**src/rtl/game_collision_scorer.sv**
```systemverilog
// game_collision_scorer: samples bird/pipe positions on each frame tick, detects collisions,
// counts passed pipes (binary and BCD), keeps the best score and raises game over.
module game_collision_scorer #(
  parameter int BIRD_X          = 160,
  parameter int BIRD_SIZE       = 24,
  parameter int PIPE_WIDTH      = 52,
  parameter int PIPE_GAP_HEIGHT = 100,
  parameter int GROUND_Y        = 400,
  parameter int SCORE_MAX       = 9999
) (
  input  logic               iClock,
  input  logic               iReset,
  input  logic [1:0]         iState,
  input  logic               iFrameTick,
  input  logic signed [16:0] iBirdY,
  input  logic signed [16:0] iPipe1X,
  input  logic signed [16:0] iPipe1Y,
  input  logic signed [16:0] iPipe2X,
  input  logic signed [16:0] iPipe2Y,
  input  logic signed [16:0] iPipe3X,
  input  logic signed [16:0] iPipe3Y,
  output logic               oHit,
  output logic               oGameOver,
  output logic               oPassPulse,
  output logic [13:0]        oScore,
  output logic [15:0]        oScoreBcd,
  output logic [13:0]        oBestScore
);

  function automatic logic [15:0] to_bcd(input int v);
    to_bcd = {4'(v / 1000 % 10), 4'(v / 100 % 10), 4'(v / 10 % 10), 4'(v % 10)};
  endfunction

  // Add 0..3 to a 4-digit BCD value, rippling the carry digit by digit.
  function automatic logic [15:0] bcd_add(input logic [15:0] b, input logic [1:0] n);
    logic [4:0] d;
    logic [1:0] c;
    bcd_add = b;
    c       = n;
    for (int i = 0; i < 4; i++) begin
      d = {1'b0, b[4*i +: 4]} + {3'b000, c};
      if (d > 5'd9) begin
        d = d - 5'd10;
        c = 2'd1;
      end else begin
        c = 2'd0;
      end
      bcd_add[4*i +: 4] = d[3:0];
    end
  endfunction

  localparam logic signed [17:0] L_BX   = 18'(BIRD_X);
  localparam logic signed [17:0] L_BS   = 18'(BIRD_SIZE);
  localparam logic signed [17:0] L_PW   = 18'(PIPE_WIDTH);
  localparam logic signed [17:0] L_GAP  = 18'(PIPE_GAP_HEIGHT);
  localparam logic signed [17:0] L_GY   = 18'(GROUND_Y);
  localparam logic signed [17:0] L_ZERO = 18'sd0;
  localparam logic signed [17:0] L_NONE = -18'sd1;
  localparam logic [13:0]        L_SMAX = 14'(SCORE_MAX);
  localparam logic [15:0]        L_BCD_MAX = to_bcd(SCORE_MAX);

  typedef enum logic [1:0] {StIdle, StPlay, StDead} state_e;

  state_e             r_state, w_state_nxt;
  logic               w_accept, w_commit, w_hold;
  logic signed [17:0] w_by;
  logic signed [17:0] w_px [3];
  logic signed [17:0] w_py [3];
  logic [2:0]         w_valid, w_ovl, w_phit, w_pass, w_rearm;
  logic               w_edge_hit;
  logic [2:0]         r_passed, w_passed_nxt;
  logic               r_s1_vld, r_s1_hit;
  logic [2:0]         r_s1_pass, r_s1_rearm;
  logic [1:0]         w_cnt;
  logic [14:0]        w_sum;
  logic [13:0]        r_score, w_score_nxt, r_best;
  logic [15:0]        r_bcd, w_bcd_nxt;
  logic               r_hit, r_go, r_pass_pulse;

  assign w_by    = {iBirdY[16], iBirdY};
  assign w_px[0] = {iPipe1X[16], iPipe1X};
  assign w_py[0] = {iPipe1Y[16], iPipe1Y};
  assign w_px[1] = {iPipe2X[16], iPipe2X};
  assign w_py[1] = {iPipe2Y[16], iPipe2Y};
  assign w_px[2] = {iPipe3X[16], iPipe3X};
  assign w_py[2] = {iPipe3Y[16], iPipe3Y};

  assign w_accept = (r_state == StPlay) && (iState == 2'd1) && iFrameTick;
  assign w_commit = r_s1_vld && (r_state == StPlay) && (iState == 2'd1);
  // Frozen play keeps a pending stage-1 result until play resumes.
  assign w_hold   = (r_state == StPlay) && iState[1];

  // Passed flags as they will be after this cycle, so back-to-back ticks never double count.
  always_comb begin
    w_passed_nxt = r_passed;
    if (iState == 2'd0) begin
      w_passed_nxt = '0;
    end else if (w_commit) begin
      w_passed_nxt = (r_passed | r_s1_pass) & ~r_s1_rearm;
    end
  end

  // Stage-1 geometry: per-pipe overlap, hit, pass and rearm terms.
  always_comb begin
    w_valid = '0;
    w_ovl   = '0;
    w_phit  = '0;
    w_pass  = '0;
    w_rearm = '0;
    for (int i = 0; i < 3; i++) begin
      w_valid[i] = (w_py[i] != L_NONE);
      w_ovl[i]   = (w_px[i] < L_BX + L_BS) && (w_px[i] + L_PW > L_BX);
      w_phit[i]  = w_valid[i] && w_ovl[i] &&
                   ((w_by < w_py[i]) || (w_by + L_BS > w_py[i] + L_GAP));
      w_pass[i]  = w_valid[i] && !w_passed_nxt[i] && (w_px[i] + L_PW <= L_BX);
      w_rearm[i] = (w_px[i] > L_BX + L_BS) || !w_valid[i];
    end
  end

  assign w_edge_hit = (w_by + L_BS > L_GY) || (w_by < L_ZERO);

  assign w_cnt = {1'b0, r_s1_pass[0]} + {1'b0, r_s1_pass[1]} + {1'b0, r_s1_pass[2]};
  assign w_sum = {1'b0, r_score} + {13'd0, w_cnt};

  // Stage-2 score update with saturation; BCD follows the binary value digit by digit.
  always_comb begin
    w_score_nxt = w_sum[13:0];
    w_bcd_nxt   = bcd_add(r_bcd, w_cnt);
    if (w_sum >= 15'(SCORE_MAX)) begin
      w_score_nxt = L_SMAX;
      w_bcd_nxt   = L_BCD_MAX;
    end
  end

  // Game FSM next state; iState==0 returns to idle from anywhere.
  always_comb begin
    w_state_nxt = r_state;
    if (iState == 2'd0) begin
      w_state_nxt = StIdle;
    end else begin
      case (r_state)
        StIdle:  if (iState == 2'd1) w_state_nxt = StPlay;
        StPlay:  if (w_commit && r_s1_hit) w_state_nxt = StDead;
        StDead:  w_state_nxt = StDead;
        default: w_state_nxt = StIdle;
      endcase
    end
  end

  // FSM state register.
  always_ff @(posedge iClock) begin
    if (iReset) r_state <= StIdle;
    else        r_state <= w_state_nxt;
  end

  // Pipeline stages, score, pulses, game over and best score.
  always_ff @(posedge iClock) begin
    if (iReset) begin
      r_passed     <= '0;
      r_s1_vld     <= 1'b0;
      r_s1_hit     <= 1'b0;
      r_s1_pass    <= '0;
      r_s1_rearm   <= '0;
      r_score      <= '0;
      r_bcd        <= '0;
      r_best       <= '0;
      r_hit        <= 1'b0;
      r_go         <= 1'b0;
      r_pass_pulse <= 1'b0;
    end else begin
      r_hit        <= 1'b0;
      r_pass_pulse <= 1'b0;
      r_passed     <= w_passed_nxt;
      r_s1_vld     <= w_accept || (w_hold && r_s1_vld);
      if (w_accept) begin
        r_s1_hit   <= w_edge_hit || (|w_phit);
        r_s1_pass  <= w_pass;
        r_s1_rearm <= w_rearm;
      end
      if (iState == 2'd0) begin
        r_score <= '0;
        r_bcd   <= '0;
        r_go    <= 1'b0;
      end else if (w_commit) begin
        r_score      <= w_score_nxt;
        r_bcd        <= w_bcd_nxt;
        r_pass_pulse <= (w_cnt != 2'd0);
        if (r_s1_hit) begin
          r_hit <= 1'b1;
          r_go  <= 1'b1;
          if (w_score_nxt > r_best) r_best <= w_score_nxt;
        end
      end
    end
  end

  assign oHit       = r_hit;
  assign oGameOver  = r_go;
  assign oPassPulse = r_pass_pulse;
  assign oScore     = r_score;
  assign oScoreBcd  = r_bcd;
  assign oBestScore = r_best;

endmodule

```
**config.mk**
```make
export PLATFORM = ihp-sg13g2
export DESIGN_NAME = game_collision_scorer
export DESIGN_NICKNAME = d
export VERILOG_FILES = /design/src/rtl/game_collision_scorer.sv
export SDC_FILE = /design/constraint.sdc
export NUM_CORES = 1
export LEC_CHECK = 0
export BUFFER_PORTS_ARGS = -buffer_cell sg13g2_buf_4
export CORE_AREA = 25 25 200 203
export DETAILED_ROUTE_END_ITERATION = 10
export DIE_AREA = 0 0 225 228
export GPL_ROUTABILITY_DRIVEN = 1
export PLACE_DENSITY = 0.77
export SYNTH_ARGS = -nofsm -noshare
export SYNTH_HDL_FRONTEND = slang
export SYNTH_SLANG_ARGS = --single-unit
export TNS_END_PERCENT = 5
```
**constraint.sdc**
```tcl
create_clock -name iClock -period 2.85 [get_ports iClock]
set_input_delay 0.285 -clock iClock [delete_from_list [all_inputs] [get_ports iClock]]
set_output_delay 0.285 -clock iClock [all_outputs]
set_load 0.02 [all_outputs]
```
==> results of run 1 <==
-- path summary, 6_finish.rpt --
path,slack [ps],start,cells past startpoint,to
min,140,iReset,2,r_s1_pass[1]$_SDFFE_PP0P_
max reg2reg,230,r_s1_pass[0]$_SDFFE_PP0P_,15,oBestScore[7]$_SDFFE_PP0P_
max,230,r_s1_pass[0]$_SDFFE_PP0P_,15,oBestScore[7]$_SDFFE_PP0P_
min reg2reg,280,r_state[1]$_SDFFE_PP0P_,1,r_state[0]$_SDFFE_PP0P_
-- area by class of cell --
cell class | count | area share [%]
clock inverters | 4 | 0.111
multi-input cells | 1181 | 59.9
repair buffers | 274 | 16.5
inverters | 88 | 2.44
tie cells | 60 | 2.22
flip-flops and latches | 60 | 15.0
clock buffers | 17 | 3.82
-- per-layer routing --
layer / part of all wire (%) / wire, um / GRT usage, %
Metal4: 7.1 / 3180 / 0.335
Metal2: 53 / 23600 / 30.4
Metal3: 40 / 17800 / 15.9
Metal5: 0.11 / 47 / 0
-- kinds of logic (layout without fill, tap and decap cells) --
kind of cell	count (synthesis)	after routing	share of synthesized area, %
AO/OA/AOI/OAI	436	436	27.2
XOR/XNOR	55	55	4.84
AND/OR/NAND/NOR	674	674	37.2
other	1	60	0.0440
buffers and inverters	237	383	11.1
multiplexers	16	16	1.76
flip-flops	60	60	17.8
-- layout by cell type, fill, tap and decap left out --
cell type / instances
and3_1: 14
nand2_1: 115
a21o_1: 39
tiehi: 60
a221oi_1: 52
xnor2_1: 43
nor4_2: 3
nand2_2: 3
nand2b_1: 31
nor2_2: 3
and4_1: 16
or4_1: 7
dfrbpq_1: 60
buf_1: 103
buf_4: 170
buf_16: 16
xor2_1: 12
nor3_2: 3
nand4_1: 44
nand3b_1: 14
or2_1: 20
o21ai_1: 154
a22oi_1: 49
a21oi_2: 5
nor2b_1: 34
a21oi_1: 137
inv_1: 92
nor2_1: 132
nor4_1: 38
nor3_1: 68
buf_8: 2
and2_1: 53
mux2_1: 16
or3_1: 9
nand3_1: 67
-- where the power goes --
group          switching [mW]  internal [mW]
sequential            0.00130           1.14
clock                   0.324          0.842
combinational           0.309          0.225
total                   0.634           2.21
-- sequential cells by signal (all words and copies together) (netlist names) --
register    count
r_s1_vld        1
oScore         14
oPassPulse      1
r_s1_hit        1
oGameOver       1
oBestScore     14
r_state         2
r_s1_rearm      3
oHit            1
r_passed        3
r_s1_pass       3
oScoreBcd      16
-- stage by stage --
stage          instances  cell area [um^2]
2_1_floorplan       1538             16900
3_3_place_gp        1662             18800
3_5_place_dp        1662             18800
4_1_cts             1683             19600
5_1_grt             1684             19600
6_report            1684             19600
==> impl_metrics.tcl, run 1 <==
set metrics [dict create \
    outcome "complete, but fails checks" \
    violations "fanout limit" \
    drv_fanout 1 \
    nets 1806 \
    post-place-ws_ps 202 \
    cts_tree "built" \
    setup.worst_path.end_class "flip-flop" \
    cp_cell_sequence "buf_1 -> nor3_1 -> or2_1 -> a221oi_1 -> nand2_2 -> buf_1 -> buf_1 -> nand3_1 -> nand4_1 -> nor4_2 -> a21o_1 -> a21o_1 -> buf_1 -> mux2_1 -> nor2_2" \
    grt_usage_pct 11.2 \
    path_max_fanout 8 \
    grt_max_degree 17 \
    ys_seq_area_share_pct 17.8 \
    fin_tns_setup_ps 0 \
    io_buffers 170 \
    viasPerCell 6.77 \
    drc 0 \
    period_needed_ps 2620 \
    post-route-period-util_pct 91.9 \
    fillers 1705 \
    setup_viol 0 \
    start_kind "flip-flop" \
    finalHoldViolCount 0 \
    firstDrtPassIters 5 \
    worst_ep_required_time_ps 3020 \
    ys_ff_latch 60 \
    layout-drive-gt1-share_pct 12.2 \
    die_h_um 228 \
    clk_latency_ps 290 \
    ant_nets 0 \
    p_per_area_nw_per_um2 145 \
    synth_cells 1479 \
    io_pins 171 \
    cpPeakStageDelay_ps 440 \
    register_area_um2 2940 \
    setup_slack_ps 232 \
    gp_congestion 0.540 \
    synth.top_cell.area_share_pct 17.8 \
    cts_resized 0 \
    die-width_um 225 \
    clk_path_buf_depth 2 \
    fmax_mhz 382 \
    drv_slew 0 \
    max_slew.worst_pin.slew_ps 542 \
    cts_sinks 60 \
    cp.arrival_ps 2790 \
    grt_pass1_wl_mm 68.7 \
    utilization_pct 64.7 \
    cp_slowest_cell "a221oi_1" \
    wl_per_cell_um 26.5 \
    num_antenna_cells 0 \
    hold_class "in2reg" \
    vias 11402 \
    cap_violations 0 \
    grt-ovfl-total 0 \
    crit_buf_inv 4 \
    rsz0062_at_grt "no" \
    crit_top_cell "buf_1" \
    postCtsHoldBufs 0 \
    cts_made_buffers 17 \
    synth_ff_type "dfrbpq_1" \
    initial_core_util_pct 54.5 \
    nWellTaps 0 \
    yosysTopAreaCell "dfrbpq_1" \
    p_leak_nw 766 \
    rows 46 \
    criticalPathCategory "reg2reg" \
    ir_drop_v 0.00327 \
    clockRootBuffer "buf_8" \
    grt_pass1_vias 10498 \
    drtIter0Drc 943 \
    die-area_um2 51300 \
    synth_area_um2 16500 \
    core-area_um2 30300 \
    synth_warnings 1 \
    syn_area_per_cell_um2 11.2 \
    htreeDepth 4 \
    post-dp-hpwl_mm 37.2 \
    slew_headroom_pct 78.4 \
    path_clk_slew_ps 30 \
    wl_mm 44.7 \
    synth.most_common_cell "o21ai_1" \
    synth_commonest_cells "o21ai_1 (154), a21oi_1 (137), nor2_1 (132)" \
    cts_setup_buffers 0 \
    grt_antenna_before_repair 0 \
    multi_input_area_um2 11700 \
    cp_top_family "compound AO/OA/AOI/OAI gates" \
    p_total_mw 2.85 \
    skew_ps 9.80 \
    area_delta_synth_final_pct 18.7 \
    ys_types 36 \
    whs_ps 143 \
    ys_top_cells_by_area "dfrbpq_1 (18%), o21ai_1 (8.5%), a21oi_1 (7.5%), nor2_1 (5.8%), nand2_1 (5.1%)" \
]
(Power assumes the default switching activity.)
==> run 2: changes to the inputs <==
--- a/config.mk
+++ b/config.mk
@@ -6,11 +6,11 @@
 export NUM_CORES = 1
 export LEC_CHECK = 0
 export BUFFER_PORTS_ARGS = -buffer_cell sg13g2_buf_4
-export CORE_AREA = 25 25 200 203
+export CORE_AREA = 25 25 244 247
 export DETAILED_ROUTE_END_ITERATION = 10
-export DIE_AREA = 0 0 225 228
+export DIE_AREA = 0 0 269 272
 export GPL_ROUTABILITY_DRIVEN = 1
-export PLACE_DENSITY = 0.77
+export PLACE_DENSITY = 0.53
 export SYNTH_ARGS = -nofsm -noshare
 export SYNTH_HDL_FRONTEND = slang
 export SYNTH_SLANG_ARGS = --single-unit
==> run 2 against run 1 <==
Net effect:
- the run still ends with fanout limit unresolved
- via count decreased by 1.3%
- flip-flop and latch count unchanged
- non-clock buffer count increased by 12
- clock power about the same
- critical path depth decreased by 1
- clock skew increased by 3.2 ps
- sequential power about the same
- critical path type unchanged
- critical endpoint is now oBestScore[11]$_SDFFE_PP0P_
==> impl_metrics.tcl, run 2 (same netlist as run 1, synthesis figures left out) <==
set metrics [dict create \
    outcome "complete, but fails checks" \
    violations "fanout limit" \
    fillers 3195 \
    r2r_setup_slack_ps 250 \
    crit_top_cell "buf_1" \
    area_delta_synth_final_pct 19.3 \
    cpPeakStageDelay_ps 250 \
    rows 58 \
    viasPerCell 6.64 \
    core-area_um2 47900 \
    final_cell_mix "buf_4 (170), o21ai_1 (154), a21oi_1 (137)" \
    grt_antenna_before_repair 0 \
    skew_ps 13.0 \
    setup.worst_path.end_class "flip-flop" \
    hold_class "in2reg" \
    wl_per_cell_um 29.1 \
    post-route-period-util_pct 91.3 \
    criticalPathCategory "reg2reg" \
    internal-power_mw 2.21 \
    switching_share_pct 22.9 \
    cts_tree "built" \
    ant_nets 0 \
    power.switching_uw 658 \
    fmax_mhz 384 \
    path_clk_slew_ps 30 \
    cts_resized 0 \
    cp_slowest_cell "dfrbpq_1" \
    num_antenna_cells 0 \
    slew_headroom_pct 82.0 \
    htreeDepth 4 \
    largest_reg_flops 16 \
    start_kind "flip-flop" \
    post-dp-hpwl_mm 41.7 \
    setup_slack_ps 248 \
    grt-ovfl-total 0 \
    gp_congestion 0.545 \
    worst_ep_required_time_ps 3030 \
    cap_violations 0 \
    drv_fanout 1 \
    register_area_um2 2940 \
    final_common_cell "buf_4" \
    grt_pass1_wl_mm 74.8 \
    fin_area_um2 19700 \
    ff2ff_path_depth 14 \
    drc 0 \
    post-place-ws_ps 256 \
    postCtsHoldBufs 0 \
    firstDrtPassIters 5 \
    clockRootBuffer "buf_8" \
    min_delay_path_depth 2 \
    cp_cell_sequence "buf_1 -> and3_1 -> a21oi_2 -> buf_1 -> a21oi_1 -> xnor2_1 -> o21ai_1 -> a22oi_1 -> o21ai_1 -> nand4_1 -> a21o_1 -> buf_1 -> mux2_1 -> and2_1" \
    io_pins 171 \
    reg2reg_to "oBestScore[11]$_SDFFE_PP0P_" \
    path_max_fanout 8 \
    clk_latency_ps 300 \
    die-width_um 269 \
    finalHoldViolCount 0 \
    seq_power_share_pct 39.9 \
    nWellTaps 0 \
    p_total_mw 2.87 \
    max_slew.worst_pin.slew_ps 452 \
    comb_power_share_pct 19.0 \
    ir_drop_v 0.00284 \
    fin_tns_setup_ps 0 \
    die_h_um 272 \
    cp.arrival_ps 2780 \
    io_buffers 170 \
    cts_sinks 60 \
    die-area_um2 73200 \
    power_frac_clock_pct 41.2 \
    grt_pass1_vias 10791 \
    regToRegStartpoint "oScore[1]$_SDFFE_PP0P_" \
    p_leak_nw 1840 \
    min_delay_worst_endpoint "oBestScore[10]$_SDFFE_PP0P_" \
    initial_core_util_pct 34.5 \
    rsz0062_at_grt "no" \
    vias 11256 \
    drv_slew 0 \
    layout-drive-gt1-share_pct 12.4 \
    nets 1818 \
    drtIter0Drc 787 \
    grt_usage_pct 8.73 \
    multi_input_area_um2 11700 \
    clk_path_buf_depth 2 \
    wl_mm 49.3 \
    cts_made_buffers 17 \
    setup_viol 0 \
    period_needed_ps 2600 \
    grt_max_degree 17 \
    hold_start "iReset" \
    placed_area_um2 18800 \
    p_per_area_nw_per_um2 146 \
]
-- run 2: cell types whose count changed in the layout (fill, tap and decap cells not counted) --
cell,previous run,this run
buf_1,103,109
buf_2,0,6
-- run 2: critical path: cells and delay by family, from the launching register on --
kind	cells	cell delay (ps)
compound gates	6	900
buf+inv	3	540
simple gates	3	400
flops	1	250
xor+xnor	1	200
mux	1	170
-- run 2: metal layers --
metal / global-route usage (%) / vias to the layer above / wire length (um)
Metal4: 0.178 / 6 / 2140
Metal3: 13.1 / 388 / 20900
Metal5: 0 / - / 24
Metal2: 22.7 / 5199 / 26200
Metal1: - / 5663 / -
-- run 2: through the flow --
stage	instances	utilization (%)	hold slack, ps
floorplan	1538	-	250
global placement	1667	39.4	263
detailed placement	1667	39.4	266
CTS	1688	41.0	150
global route	1696	41.1	159
finish	1696	41.1	163
-- run 2: power groups by stage --
stage                     logic (mW)  clock network, mW  registers (mW)
final                          0.545               1.18            1.15
after global routing           0.604               1.24            1.14
after CTS                      0.539               1.20            1.14
after detailed placement       0.537                  0            1.16
after global placement         0.534                  0            1.16
after floorplan                0.336                  0            1.15
-- run 2: final cells by class --
cell class	instances	area share [%]
tie	60	2.21
sequential	60	14.9
multi-input combinational	1181	59.6
clock buffer	17	3.81
inverter	88	2.43
timing repair buffer	286	16.9
clock inverter	4	0.111
-- run 2: how the worst max path moves through the flow --
stage                                    startpoint                           to
after global routing         oScore[1]$_SDFFE_PP0P_  oBestScore[12]$_SDFFE_PP0P_
after detailed placement  r_s1_pass[0]$_SDFFE_PP0P_  oBestScore[12]$_SDFFE_PP0P_
final                        oScore[1]$_SDFFE_PP0P_  oBestScore[11]$_SDFFE_PP0P_
after CTS                 r_s1_pass[0]$_SDFFE_PP0P_  oBestScore[12]$_SDFFE_PP0P_
after floorplan              oScore[6]$_SDFFE_PP0P_   oBestScore[6]$_SDFFE_PP0P_
after global placement       oScore[1]$_SDFFE_PP0P_   oBestScore[1]$_SDFFE_PP0P_
-- run 2: what timing repair did --
item,in CTS,in global routing
endpoints found under the hold margin,0,0
endpoints found under the setup margin,0,6
setup buffers,0,8
==> run 3: changes to the inputs <==
==> constraint.sdc (replaced) <==
create_clock -name iClock -period 3.07 [get_ports iClock]
set_input_delay 0.307 -clock iClock [delete_from_list [all_inputs] [get_ports iClock]]
set_output_delay 0.307 -clock iClock [all_outputs]
set_load 0.02 [all_outputs]
==> run 3 against run 2 <==
Net effect:
- the flow still finishes with violations (fanout limit)
- flip-flop and latch count stayed put
- sequential power is 8% lower
- combinational power is 7.7% lower
- setup slack gained 40 ps
- critical endpoint is now oBestScore[12]$_SDFFE_PP0P_
- largest power group unchanged
==> impl_metrics.tcl, run 3 (same netlist as run 1, synthesis figures left out) <==
set metrics [dict create \
    outcome "complete, but fails checks" \
    violations "fanout limit" \
    layout-drive-gt1-share_pct 12.2 \
    register_area_um2 2940 \
    clk_latency_ps 300 \
    skew_ps 11.0 \
    p_per_area_nw_per_um2 137 \
    setup.worst_path.end_class "flip-flop" \
    num_antenna_cells 0 \
    fin_area_um2 19500 \
    drtIter0Drc 810 \
    drv_fanout 1 \
    core-area_um2 47900 \
    cts_made_buffers 17 \
    rows 58 \
    die-area_um2 73200 \
    dp.cells 1658 \
    whs_ps 185 \
    cp_slowest_cell "a22oi_1" \
    wl_per_cell_um 29.3 \
    finalHoldViolCount 0 \
    setup_slack_ps 288 \
    cts_tree "built" \
    criticalPathCategory "reg2reg" \
    fin_tns_setup_ps 0 \
    cpPeakStageDelay_ps 380 \
    largest_reg_flops 16 \
    cap_violations 0 \
    final_common_cell "buf_4" \
    worst_ep_required_time_ps 3250 \
    htreeDepth 4 \
    placed_area_um2 18800 \
    cts_resized 0 \
    die-width_um 269 \
    p_leak_nw 1850 \
    cts_setup_buffers 0 \
    io_buffers 170 \
    initial_core_util_pct 34.5 \
    grt-ovfl-total 0 \
    post-dp-hpwl_mm 41.4 \
    start_kind "flip-flop" \
    cp_cell_sequence "buf_1 -> or2_1 -> a22oi_1 -> buf_1 -> a21oi_1 -> xnor2_1 -> o21ai_1 -> a22oi_1 -> o21ai_1 -> nand4_1 -> a21o_1 -> buf_1 -> mux2_1 -> and2_1" \
    grt_pass1_wl_mm 75.0 \
    period_needed_ps 2780 \
    clk_path_buf_depth 2 \
    cp_top_family "compound AO/OA/AOI/OAI gates" \
    grt_antenna_before_repair 0 \
    stdcell_count 1679 \
    grt_pass1_vias 10893 \
    clockRootBuffer "buf_8" \
    cts_sinks 60 \
    area_delta_synth_final_pct 18.4 \
    gp_congestion 0.543 \
    fmax_mhz 359 \
    final_cell_mix "buf_4 (170), o21ai_1 (154), a21oi_1 (137)" \
    path_max_fanout 8 \
    nets 1801 \
    crit_top_cell "buf_1" \
    utilization_pct 40.8 \
    rsz0062_at_grt "no" \
    multi_input_area_um2 11700 \
    drc 0 \
    ir_drop_v 0.00295 \
    grt_usage_pct 8.76 \
    p_total_mw 2.67 \
    die_h_um 272 \
    slew_headroom_pct 79.6 \
    io_pins 171 \
    grt_max_degree 17 \
    setup_viol 0 \
    drv_slew 0 \
    viasPerCell 6.68 \
    nWellTaps 0 \
    postCtsHoldBufs 0 \
    cp.arrival_ps 2960 \
    firstDrtPassIters 5 \
    crit_buf_inv 3 \
    path_clk_slew_ps 30 \
    max_slew.worst_pin.slew_ps 512 \
    ant_nets 0 \
    hold_class "in2reg" \
    fillers 3161 \
    wl_mm 49.2 \
    vias 11217 \
    post-route-period-util_pct 90.6 \
    post-place-ws_ps 359 \
]
run 3: layout make-up:
cell class	instances	area share [%]
clock buffer	17	3.83
clock inverter	4	0.111
inverter	88	2.45
multi-input combinational	1181	60.0
sequential	60	15.0
tie	60	2.23
timing repair buffer	269	16.3
run 3: layer usage:
| metal | GRT usage (%) | share of wire, % | wire [um] | vias to the layer above |
|---|---|---|---|---|
| Metal4 | 0.178 | 4.9 | 2420 | 3 |
| Metal5 | 0 | 0.022 | 11 | - |
| Metal2 | 22.5 | 52 | 25600 | 5214 |
| Metal1 | - | - | - | 5632 |
| Metal3 | 13.4 | 43 | 21200 | 368 |
run 3: report_power, final:
group	total, mW	internal, mW	switching [mW]
Clock	1.11	0.783	0.322
Combinational	0.503	0.209	0.294
Sequential	1.06	1.06	0.00115
run 3: final timing paths:
check	start	endpoint	slack, ps	depth (start not counted)
setup / recovery	r_s1_pass[1]$_SDFFE_PP0P_	oBestScore[12]$_SDFFE_PP0P_	290	14
hold / removal	iReset	oBestScore[7]$_SDFFE_PP0P_	180	2
setup reg to reg	r_s1_pass[1]$_SDFFE_PP0P_	oBestScore[12]$_SDFFE_PP0P_	290	14
hold reg to reg	r_state[1]$_SDFFE_PP0P_	r_state[0]$_SDFFE_PP0P_	280	1
